<file path="config.mk">
export PLATFORM = asap7
export DESIGN_NAME = control_unit
export DESIGN_NICKNAME = d
export VERILOG_FILES = /design/src/rtl/patp_pkg.sv /design/src/rtl/opcode_decode.sv /design/src/rtl/control_unit.sv
export SDC_FILE = /design/constraint.sdc
export NUM_CORES = 1
export LEC_CHECK = 0
export BUFFER_PORTS_ARGS = -buffer_cell BUFx4_ASAP7_75t_R
export CAP_MARGIN = 25
export CORE_MARGIN = 1.5
export CORE_UTILIZATION = 46
export CORNER = TC
export DETAILED_ROUTE_END_ITERATION = 7
export GPL_TIMING_DRIVEN = 0
export PLACE_DENSITY = 0.88
export RECOVER_POWER = 25
export SYNTH_ARGS = -nofsm -noshare
export SYNTH_HDL_FRONTEND = slang
export SYNTH_SLANG_ARGS = --single-unit
</file>
<file path="constraint.sdc">
# times in ps, capacitances in fF
create_clock -name clk -period 235 [get_ports clk]
set_input_delay 35.25 -clock clk [delete_from_list [all_inputs] [get_ports clk]]
set_output_delay 35.25 -clock clk [all_outputs]
set_load 5 [all_outputs]
</file>
<file path="src/rtl/patp_pkg.sv">
// Shared definitions for the PATP core: opcodes, ALU operations and
// sequencer state encoding.
package patp_pkg;

    localparam int unsigned ADDR_W = 5;
    localparam int unsigned INSN_W = 8;

    localparam logic [2:0] OP_NOP  = 3'b000;
    localparam logic [2:0] OP_LDA  = 3'b001;
    localparam logic [2:0] OP_STA  = 3'b010;
    localparam logic [2:0] OP_ADD  = 3'b011;
    localparam logic [2:0] OP_SUB  = 3'b100;
    localparam logic [2:0] OP_JMP  = 3'b101;
    localparam logic [2:0] OP_JZ   = 3'b110;
    localparam logic [2:0] OP_HALT = 3'b111;

    localparam logic [1:0] ALU_PASS = 2'b00;
    localparam logic [1:0] ALU_ADD  = 2'b01;
    localparam logic [1:0] ALU_SUB  = 2'b10;

    typedef enum logic [2:0] {
        ST_FETCH,
        ST_DECODE,
        ST_EXEC,
        ST_UPDATE,
        ST_HALT
    } state_t;

endpackage

</file>
<file path="src/rtl/opcode_decode.sv">
// Combinational opcode classifier feeding the control_unit sequencer.
module opcode_decode
    import patp_pkg::*;
(
    input  logic [2:0] opcode,
    output logic       is_mem,
    output logic       is_store,
    output logic       is_jump,
    output logic       is_cond,
    output logic       is_halt,
    output logic [1:0] alu_op
);

    always_comb begin
        is_mem   = 1'b0;
        is_store = 1'b0;
        is_jump  = 1'b0;
        is_cond  = 1'b0;
        is_halt  = 1'b0;
        alu_op   = ALU_PASS;
        case (opcode)
            OP_LDA:  is_mem = 1'b1;
            OP_STA:  begin is_mem = 1'b1; is_store = 1'b1; end
            OP_ADD:  begin is_mem = 1'b1; alu_op = ALU_ADD; end
            OP_SUB:  begin is_mem = 1'b1; alu_op = ALU_SUB; end
            OP_JMP:  is_jump = 1'b1;
            OP_JZ:   is_cond = 1'b1;
            OP_HALT: is_halt = 1'b1;
            default: ;
        endcase
    end

endmodule

</file>
<file path="src/rtl/control_unit.sv">
// Multicycle PATP sequencer: fetch, decode, execute with req/ack memories,
// then write the next address back into the PC.
module control_unit
    import patp_pkg::*;
(
    input  logic                clk,
    input  logic                rst_n,
    input  logic [ADDR_W-1:0]   pc_addr,
    output logic                pc_we,
    output logic [ADDR_W-1:0]   pc_in,
    output logic                imem_req,
    input  logic                imem_ack,
    input  logic [INSN_W-1:0]   imem_data,
    output logic                dmem_req,
    output logic                dmem_we,
    output logic [ADDR_W-1:0]   dmem_addr,
    input  logic                dmem_ack,
    output logic [1:0]          alu_op,
    output logic                acc_we,
    input  logic                zero,
    output logic                halted
);

    state_t            state_q, state_d;
    logic [INSN_W-1:0] ir_q;
    logic              take_q;

    logic       is_mem, is_store, is_jump, is_cond, is_halt;
    logic [1:0] dec_alu;
    logic [ADDR_W-1:0] pc_next;

    opcode_decode u_dec (
        .opcode   (ir_q[7:5]),
        .is_mem   (is_mem),
        .is_store (is_store),
        .is_jump  (is_jump),
        .is_cond  (is_cond),
        .is_halt  (is_halt),
        .alu_op   (dec_alu)
    );

    assign pc_next = pc_addr + 5'd1;

    always_ff @(posedge clk or negedge rst_n) begin
        if (!rst_n) begin
            state_q <= ST_FETCH;
            ir_q    <= '0;
            take_q  <= 1'b0;
        end else begin
            state_q <= state_d;
            if (state_q == ST_FETCH && imem_ack)
                ir_q <= imem_data;
            if (state_q == ST_EXEC && !is_mem)
                take_q <= zero;
        end
    end

    // Outputs are gated by rst_n so they drop asynchronously with reset.
    always_comb begin
        state_d   = state_q;
        pc_we     = 1'b0;
        pc_in     = '0;
        imem_req  = 1'b0;
        dmem_req  = 1'b0;
        dmem_we   = 1'b0;
        dmem_addr = '0;
        alu_op    = ALU_PASS;
        acc_we    = 1'b0;
        halted    = 1'b0;
        if (rst_n) begin
            case (state_q)
                ST_FETCH: begin
                    imem_req = 1'b1;
                    if (imem_ack)
                        state_d = ST_DECODE;
                end
                ST_DECODE: state_d = is_halt ? ST_HALT : ST_EXEC;
                ST_EXEC: begin
                    if (is_mem) begin
                        dmem_req  = 1'b1;
                        dmem_we   = is_store;
                        dmem_addr = ir_q[4:0];
                        alu_op    = dec_alu;
                        acc_we    = dmem_ack & ~is_store;
                        if (dmem_ack)
                            state_d = ST_UPDATE;
                    end else begin
                        state_d = ST_UPDATE;
                    end
                end
                ST_UPDATE: begin
                    pc_we   = 1'b1;
                    pc_in   = (is_jump || (is_cond && take_q)) ? ir_q[4:0] : pc_next;
                    state_d = ST_FETCH;
                end
                ST_HALT: halted = 1'b1;
                default: state_d = ST_FETCH;
            endcase
        end
    end

endmodule

</file>
==> results.cfg, run 1 <==
[logic_synthesis]
synth_area_sq_um = 13.5
synthFlopType = DFFASRHQNx1
async_reset_ff_share_pct = 100
syn_inst = 101
syn_area_per_cell_sq_um = 0.134
yosysWarningCount = 1
yosysSeqAreaShare_pct = 33.7
ys_types = 28
synth_seq_cells = 12

[cells_and_area]
design_area_sq_um = 22.6
n_antenna_cell = 0
drive_above_1_share_pct = 56.6
nNetsFinal = 194
post-route-util_pct = 81.6
area_growth_pct = 67.7
fillers = 123

[critical_path]
rr_worst_depth = 6
cp.arrival_ps = 287
reg2reg_to = state_q[0]
r2r_start = ir_q[6]
crit_type = flop to output port
cp_max_fo = 6
r2r_setup_slack_ps = -2
worstPathRequired_ps = 200
worstSetupStartpointType = flop
cp-end-kind = output port

[outcome]
violations = setup timing
status = finished with violations

[detailed_routing]
wire_per_inst_microns = 1.81
wirelength_microns = 386
m3_length_microns = 196
wl_m2_microns = 121
drt-initial-drc-count = 34
drc = 0
vias = 1302
top_layer_used = M5
m4_wirelength_microns = 47
drtAntennaViolNets = 0
vias_per_cell = 6.11
first_pass_iters = 2

[power]
power_density_nw_per_um2 = 25400
ir_worst_vdd_uv = 14700
p_leak_uw = 0.0235

[grt]
grt_max_degree = 13
grt_pass1_wl_microns = 599
grtUsageTotal_pct = 6.85
grt_pass1_vias = 1253
overflow = 0

[flow_run]
drv_cap = 0

[floorplanning]
pin_count = 36
start_util_pct = 48.7
dieArea_sq_um = 70.8
die_y_microns = 8.41
fp.dieW_microns = 8.41
rows = 19
core_sq_um = 27.7

[cts]
cts_tree = done
htree_num_levels = 1
clkSlewWorstSetupHoldPaths_ps = 25
clockBufferDepth = 2
clk_latency_ps = 42
clock_sinks = 12
cts_buffers = 3
clockRootBuffer = BUFx2

[placement]
dp_hpwl_microns = 235
placed_area_sq_um = 18.7
io_buffer_count = 35
globalplace.congestion = 0.475
place_ws_ps = -53.7

[timing]
timing.hold.ws_ps = 18.2
fin_crit_ps = 322
tns_ps = -1166
min_period_over_period_pct = 137
worstMarginPinSlew_ps = 61.0
rsz0062_at_grt = yes
finClkSkew_ps = 2.67
setup-violations-final = 19
maxSlewViolCount = 0
worst_slack_ps = -86.9
final-hold-violation-count = 0
relSlewSlack_pct = 80.9
fmax_mhz = 3110

[worst_hold_path]
worstHoldStart = imem_data[1]
min_to = ir_q[1]
min_path_cells = 2
hp-class = primary input to flop
## routing by layer
layer / GRT usage (%) / vias to the layer above
M1: - / 485
M2: 12.8 / 684
M3: 15.0 / 106
M4: 3.08 / 27
M5: 2.28 / 0
M6: 0 / 0
M7: 0 / -
## where the power goes
group	internal (uW)	switching, uW
clock network	27.3	21.7
registers	97.6	38.7
logic	215	175
total	340	236
## registers in the layout, summed over array words and instances, names as in the netlist
name,cells
ir_q,8
take_q,1
state_q,3
## worst max path at each step
| stage | from | endpoint |
|---|---|---|
| 3_3_place_gp | ir_q[6] | dmem_addr[3] |
| 4_1_cts | ir_q[6] | dmem_addr[2] |
| 3_5_place_dp | ir_q[6] | dmem_addr[2] |
| 5_1_grt | ir_q[6] | pc_in[2] |
| 6_report | ir_q[6] | pc_in[2] |
| 2_1_floorplan | ir_q[6] | dmem_addr[0] |
## timing repair
item | 4_1_cts | 5_1_grt
hold buffers | 1 | 0
pin swaps | 11 | 9
endpoints found under the hold margin | 12 | 0
cloned | 1 | 0
resized for setup | 48 | 11
setup endpoints to repair | 20 | 26
setup buffers | 19 | 7
## kinds of logic (layout without fill, tap and decap cells)
kind of cell	after synthesis	count (layout)	synth area share [%]
xor gates and xnor gates	3	3	3.68
and+or+nand+nor	45	45	33.7
buffers and inverters	15	78	8.11
other	1	12	0.324
AOI/OAI and AO/OA	25	25	20.4
DFF	12	12	33.7
## metrics by stage
step | total power (uW) | std cells
after floorplan | 347 | 112
after detailed placement | 398 | 185
after CTS | 525 | 210
after global placement | 396 | 185
final | 575 | 213
after global routing | 591 | 213
## cell type report
| type | instances | area, sq um | area share, % |
|---|---|---|---|
| multi-input combinational | 73 | 8.14 | 36.0 |
| inverter | 10 | 0.569 | 2.51 |
| tie | 12 | 0.525 | 2.32 |
| timing repair buffer | 60 | 6.75 | 29.9 |
| buffer | 4 | 0.583 | 2.58 |
| clock buffer | 4 | 0.394 | 1.74 |
| sequential | 12 | 4.55 | 20.1 |
| tap | 38 | 1.11 | 4.90 |
## placed cells by master, fill, tap and decap left out, drive strengths merged, types with 2 or more instances in the layout
master	n
BUF	68
NOR2	15
AO21	13
DFFASRHQN	12
TIEHI	12
INV	10
AND3	9
AND4	6
AND2	6
OA211	4
AOI211	4
OR3	3
OR4	3
AOI21	2
NAND2	2
XNOR2	2
## worst max-delay path, cell delays in order (launching register included)
cell,delay [ps]
DFFASRHQNx1,84
OR4x2,66
OA211x2,45
AOI211x1,19
BUFx4f,27
## cells in the mapped netlist, types with 2 or more instances
cell type    number  area, sq um
OA211x2           4        0.467
AOI21x1           2        0.233
AND2x2            4        0.350
AND3x1            9        0.787
BUFx6f            3        0.437
AND4x1            6        0.612
INVx1             8        0.350
INVx2             2        0.117
NOR2x1           10        0.875
AO21x1           13         1.14
AND2x4            2        0.292
AOI211x1          4        0.700
OR3x1             3        0.262
OR4x1             2        0.204
NOR2x2            5        0.729
DFFASRHQNx1      12         4.55
(Power assumes the default switching activity.)
==> run 2: changes to the inputs <==
--- a/config.mk
+++ b/config.mk
@@ -7,13 +7,17 @@
 export LEC_CHECK = 0
 export BUFFER_PORTS_ARGS = -buffer_cell BUFx4_ASAP7_75t_R
 export CAP_MARGIN = 25
-export CORE_MARGIN = 1.5
-export CORE_UTILIZATION = 46
+export CELL_PAD_IN_SITES_DETAIL_PLACEMENT = 0
+export CELL_PAD_IN_SITES_GLOBAL_PLACEMENT = 2
+export CORE_MARGIN = 1
+export CORE_UTILIZATION = 28
 export CORNER = TC
 export DETAILED_ROUTE_END_ITERATION = 7
 export GPL_TIMING_DRIVEN = 0
-export PLACE_DENSITY = 0.88
+export PLACE_DENSITY = 0.87
 export RECOVER_POWER = 25
 export SYNTH_ARGS = -nofsm -noshare
 export SYNTH_HDL_FRONTEND = slang
+export SYNTH_HIERARCHICAL = 1
+export SYNTH_MINIMUM_KEEP_SIZE = 0
 export SYNTH_SLANG_ARGS = --single-unit
==> results.cfg, run 2 <==
[cts]
clk_latency_ps = 41
htree_num_levels = 1
clockRootBuffer = BUFx2
cts_tree = done
clock_sinks = 12
cts_buffers = 3
clkSlewWorstSetupHoldPaths_ps = 23
clockBufferDepth = 2

[power]
p_leak_uw = 0.0233
power_density_nw_per_um2 = 24300
p_total_uw = 547
ir_worst_vdd_uv = 4360

[critical_path]
worstPathRequired_ps = 200
cp_max_fo = 5
crit_type = flop to output port
worstSetupStartpointType = flop
cp.arrival_ps = 276
cp-end-kind = output port

[cells_and_area]
final_cells = 225
drive_above_1_share_pct = 57.1
largest_register = ir_q
top_regs = ir_q (8), state_q (3), take_q (1)
fillers = 261
final_common_cell = BUFx6f
nNetsFinal = 194
n_antenna_cell = 0
area_growth_pct = 65.2
largest_register_ff_count = 8
final_cell_mix = 26 x BUFx6f, 17 x BUFx4, 14 x BUFx3, 13 x NOR2x1

[floorplanning]
fp.dieW_microns = 8.97
start_util_pct = 29.2
die_y_microns = 8.97
dieArea_sq_um = 80.5
core_sq_um = 46.7
rows = 25
pin_count = 36

[grt]
grtUsageTotal_pct = 4.97
grt_pass1_wl_microns = 506
overflow = 0
grt_max_degree = 13
grt_pass1_vias = 1183

[logic_synthesis]
yosysWarningCount = 33
synth_top_cell_by_area = DFFASRHQNx1
synth.most_common_cell = NOR2x1
synthFlopType = DFFASRHQNx1
synth_seq_cells = 12
syn_area_per_cell_sq_um = 0.128
ys_types = 29
synth_area_sq_um = 13.6
yosys-top-cells-count = 13 x NOR2x1, 12 x DFFASRHQNx1, 11 x AO21x1, 11 x INVx1, 9 x NAND2x1
yosysSeqAreaShare_pct = 33.4
synth_top_area_share_pct = 33.4
async_reset_ff_share_pct = 100
yosys-top-cells-area = DFFASRHQNx1 33%, NOR2x1 8.4%, AO21x1 7.1%, NAND2x1 5.8%, OA211x2 4.3%
syn_inst = 106

[detailed_routing]
wirelength_microns = 314
vias = 1187
drtAntennaViolNets = 0
drc = 0
drt-initial-drc-count = 20
wire_per_inst_microns = 1.40
vias_per_cell = 5.28
first_pass_iters = 2

[timing]
maxSlewViolCount = 0
relSlewSlack_pct = 83.2
fin_crit_ps = 311
setup-violations-final = 19
min_period_over_period_pct = 132
rsz0062_at_grt = yes
worstMarginPinSlew_ps = 53.7
fmax_mhz = 3210
finClkSkew_ps = 2.86
worst_slack_ps = -76.1
final-hold-violation-count = 0

[outcome]
violations = setup timing
status = finished with violations

[flow_run]
drv_cap = 0

[placement]
dp_hpwl_microns = 236
globalplace.congestion = 0.494
io_buffer_count = 35
dp.cells = 202

[worst_hold_path]
hp-class = primary input to asynchronous set/reset pin
==> run 2: cell types whose count changed after synthesis, sizes merged, moves of 2 or more <==
cell / before / now
AOI21: 2 / 0
OR4: 3 / 1
AOI211: 4 / 0
INV: 10 / 16
AND3: 9 / 11
AND5: 0 / 3
NAND2: 2 / 10
AND2: 6 / 1
==> run 2: layout make-up <==
cell class	instances	area (sq um)	share of cell area, %
clock buffers	4	0.394	1.75
multi-input cells	71	7.42	33.0
tie cells	12	0.525	2.34
well taps	50	1.46	6.49
plain buffers	5	0.846	3.76
flip-flops and latches	12	4.55	20.2
repair buffers	55	6.31	28.1
inverters	16	0.962	4.28
==> run 2: critical path: stages (launching register included) <==
cell and delay [ps]:
DFFASRHQNx1 65, INVx2 19, INVx3 11, AND3x4 24
AO21x1 24, BUFx6f 23, NAND2x1 8, OA211x2 37
BUFx6f 21
==> run 2: per-layer routing <==
layer,vias to the layer above,global-route usage (%),share of wire [%],wire [microns]
M1,477,-,-,-
M4,23,2.52,8.3,26
M5,0,1.43,4.8,15
M7,-,0,0,0
M2,620,10.4,37,115
M3,67,9.89,50,157
M6,0,0,0,0
==> run 2: repair_timing <==
| action | CTS | global route |
|---|---|---|
| hold buffers | 1 | 0 |
| cloned | 1 | 0 |
| resized for setup | 41 | 3 |
| hold endpoints to repair | 12 | 0 |
| setup buffers | 15 | 3 |
| endpoints found under the setup margin | 20 | 20 |
| pin swaps | 8 | 4 |
==> run 2: final timing paths <==
kind,startpoint,cells past startpoint,slack [ps],end
min,rst_n,2,15,state_q[0]
max in group asynchronous,rst_n,2,200,ir_q[1]
max reg2reg,ir_q[5],9,-46,take_q
min reg2reg,take_q,2,70,take_q
max,ir_q[5],8,-76,pc_in[1]
min in group clk,imem_data[7],2,20,ir_q[7]
==> run 2: where the power goes <==
part           leakage [uW]  switching [uW]  total, uW  internal, uW
logic                0.0208             171        374           202
registers           0.00204            27.8        126          97.8
clock network      0.000443            20.2       47.4          27.2
total                0.0233             219        547           327
==> run 2: cells by family (layout without fill, tap and decap cells) <==
group                     count (synthesis)  count (layout)  synth area share [%]
and+or+nand+nor                          47              47                  34.2
other                                     1              12                 0.322
AOI/OAI and AO/OA                        19              19                  13.6
DFF                                      12              12                  33.4
buffers and inverters                    22              80                  12.4
xor gates and xnor gates                  5               5                  6.00
==> run 2: metrics by stage <==
step	cell area [sq um]	setup TNS (ps)	utilization [%]	hold WS [ps]	worst slack [ps]
floorplan	14.3	-111	-	14.1	-16.9
global placement	19.3	-472	41.4	41.1	-44.2
detailed placement	19.3	-475	41.4	41.3	-44.9
CTS	22.1	-1110	47.4	16.5	-78.2
global route	22.5	-1305	48.2	14.9	-87.3
finish	22.5	-1112	48.2	15.1	-76.1
==> run 3: changes to the inputs <==
--- a/config.mk
+++ b/config.mk
@@ -5,7 +5,7 @@
 export SDC_FILE = /design/constraint.sdc
 export NUM_CORES = 1
 export LEC_CHECK = 0
-export BUFFER_PORTS_ARGS = -buffer_cell BUFx4_ASAP7_75t_R
+export BUFFER_PORTS_ARGS = -buffer_cell BUFx2_ASAP7_75t_R
 export CAP_MARGIN = 25
 export CELL_PAD_IN_SITES_DETAIL_PLACEMENT = 0
 export CELL_PAD_IN_SITES_GLOBAL_PLACEMENT = 2
==> results.cfg, run 3 (same netlist as run 2, synthesis figures left out) <==
[cells_and_area]
largest_register = ir_q
drive_above_1_share_pct = 58.2
design_area_sq_um = 21.8
area_growth_pct = 60.6
nNetsFinal = 196
final_cell_mix = 22 x BUFx2, 22 x BUFx3, 20 x BUFx6f
largest_register_ff_count = 8
fillers = 256
top_regs = ir_q (8), state_q (3), take_q (1)
post-route-util_pct = 46.8
n_antenna_cell = 0

[detailed_routing]
wirelength_microns = 308
m4_wirelength_microns = 25
first_pass_iters = 2
vias = 1155
m3_length_microns = 143
wl_m2_microns = 118
drc = 0
wire_per_inst_microns = 1.36
drt-initial-drc-count = 14
drtAntennaViolNets = 0
vias_per_cell = 5.09
top_layer_used = M5

[timing]
relSlewSlack_pct = 83.2
final-hold-violation-count = 0
worstMarginPinSlew_ps = 53.6
fmax_mhz = 3220
tns_ps = -1135
min_period_over_period_pct = 132
setup-violations-final = 19
maxSlewViolCount = 0
finClkSkew_ps = 2.58
fin_crit_ps = 311
rsz0062_at_grt = yes
worst_slack_ps = -75.7

[floorplanning]
dieArea_sq_um = 80.5
die_y_microns = 8.97
pin_count = 36
rows = 25
core_sq_um = 46.7
start_util_pct = 29.2
fp.dieW_microns = 8.97

[critical_path]
crit_type = flop to output port
cp_max_fo = 5
crit_path_top_delay_cell = DFFASRHQNx1
r2r_start = ir_q[5]
r2r_setup_slack_ps = -47
reg2reg_to = take_q
cp-end-kind = output port
worstSetupStartpointType = flop
cp.arrival_ps = 275
critical_path.cell_chain = INVx2 -> INVx2 -> AND3x2 -> AO21x1 -> BUFx6f -> NAND2x1 -> OA211x2 -> BUFx6f
worstPathRequired_ps = 200
crit_path_max_incr_delay_ps = 65
rr_worst_depth = 9

[cts]
clockBufferDepth = 2
clk_latency_ps = 41
cts_buffers = 3
cts_tree = done
clockRootBuffer = BUFx2
clkSlewWorstSetupHoldPaths_ps = 23
htree_num_levels = 1
clock_sinks = 12

[worst_hold_path]
hp-class = primary input to asynchronous set/reset pin

[placement]
io_buffer_count = 35
place_ws_ps = -41.6
globalplace.congestion = 0.490
placed_area_sq_um = 18.3
dp_hpwl_microns = 235

[outcome]
violations = setup timing
status = finished with violations

[grt]
grt_max_degree = 13
grtUsageTotal_pct = 5.13
overflow = 0
grt_pass1_vias = 1194
grt_pass1_wl_microns = 522

[power]
ir_worst_vdd_uv = 4980
power_density_nw_per_um2 = 25400
p_leak_uw = 0.0213

[flow_run]
drv_cap = 0
==> run 3: cell count changes in the layout (fill, tap and decap cells not counted), moves of 6 or more <==
cell / previous run / this run
BUFx6f: 26 / 20
BUFx3: 14 / 22
BUFx4: 17 / 0
BUFx2: 5 / 22
==> run 3: timing repair <==
item / 4_1_cts / 5_1_grt
endpoints found under the hold margin: 12 / 0
setup buffers: 16 / 4
cloned: 1 / 0
resized for setup: 47 / 0
setup endpoints to repair: 20 / 20
pin swaps: 7 / 2
hold buffers: 1 / 0
==> run 3: power by group <==
group	internal, uW	total, uW	switching, uW	leakage, uW
Clock	27.2	47.2	20.0	0.000443
Combinational	209	382	174	0.0188
Sequential	97.8	126	28.3	0.00204
==> run 3: cell type report <==
type / count / area, sq um / area share, %
tie cells: 12 / 0.525 / 2.40
clock buffers: 4 / 0.394 / 1.80
plain buffers: 5 / 0.846 / 3.87
repair buffers: 57 / 5.64 / 25.8
inverters: 16 / 0.948 / 4.34
flip-flops and latches: 12 / 4.55 / 20.8
multi-input cells: 71 / 7.48 / 34.2
well taps: 50 / 1.46 / 6.68
==> run 3: layer usage <==
| layer | vias to the layer above | global-route usage [%] |
|---|---|---|
| M7 | - | 0 |
| M6 | 0 | 0 |
| M5 | 0 | 1.87 |
| M4 | 24 | 2.41 |
| M3 | 63 | 10.0 |
| M2 | 586 | 10.7 |
| M1 | 482 | - |
==> run 3: critical path, delay by kind of cell, from the launching register on <==
family,cells,cell delay [ps]
AND/OR/NAND/NOR,2,35
flip-flops,1,65
buffers and inverters,4,74
AO/OA/AOI/OAI,2,59
==> run 3: how the worst max path moves through the flow <==
stage                       start  depth (start not counted)  endpoint  slack (ps)
after floorplan           ir_q[5]                          6    acc_we         -17
after global placement    ir_q[5]                          8  pc_in[0]         -41
after detailed placement  ir_q[5]                          7    acc_we         -42
after CTS                 ir_q[6]                          8  pc_in[1]         -77
after global routing      ir_q[6]                          8  pc_in[1]         -88
final                     ir_q[6]                          8  pc_in[4]         -76
==> run 3: per-stage QoR <==
step / std cells / power [uW] / hold slack (ps)
6_report: 227 / 556 / 10.1
5_1_grt: 227 / 578 / 9.55
4_1_cts: 223 / 542 / 10.8
3_5_place_dp: 202 / 391 / 42.7
3_3_place_gp: 202 / 389 / 42.5
2_1_floorplan: 117 / 351 / 14.1
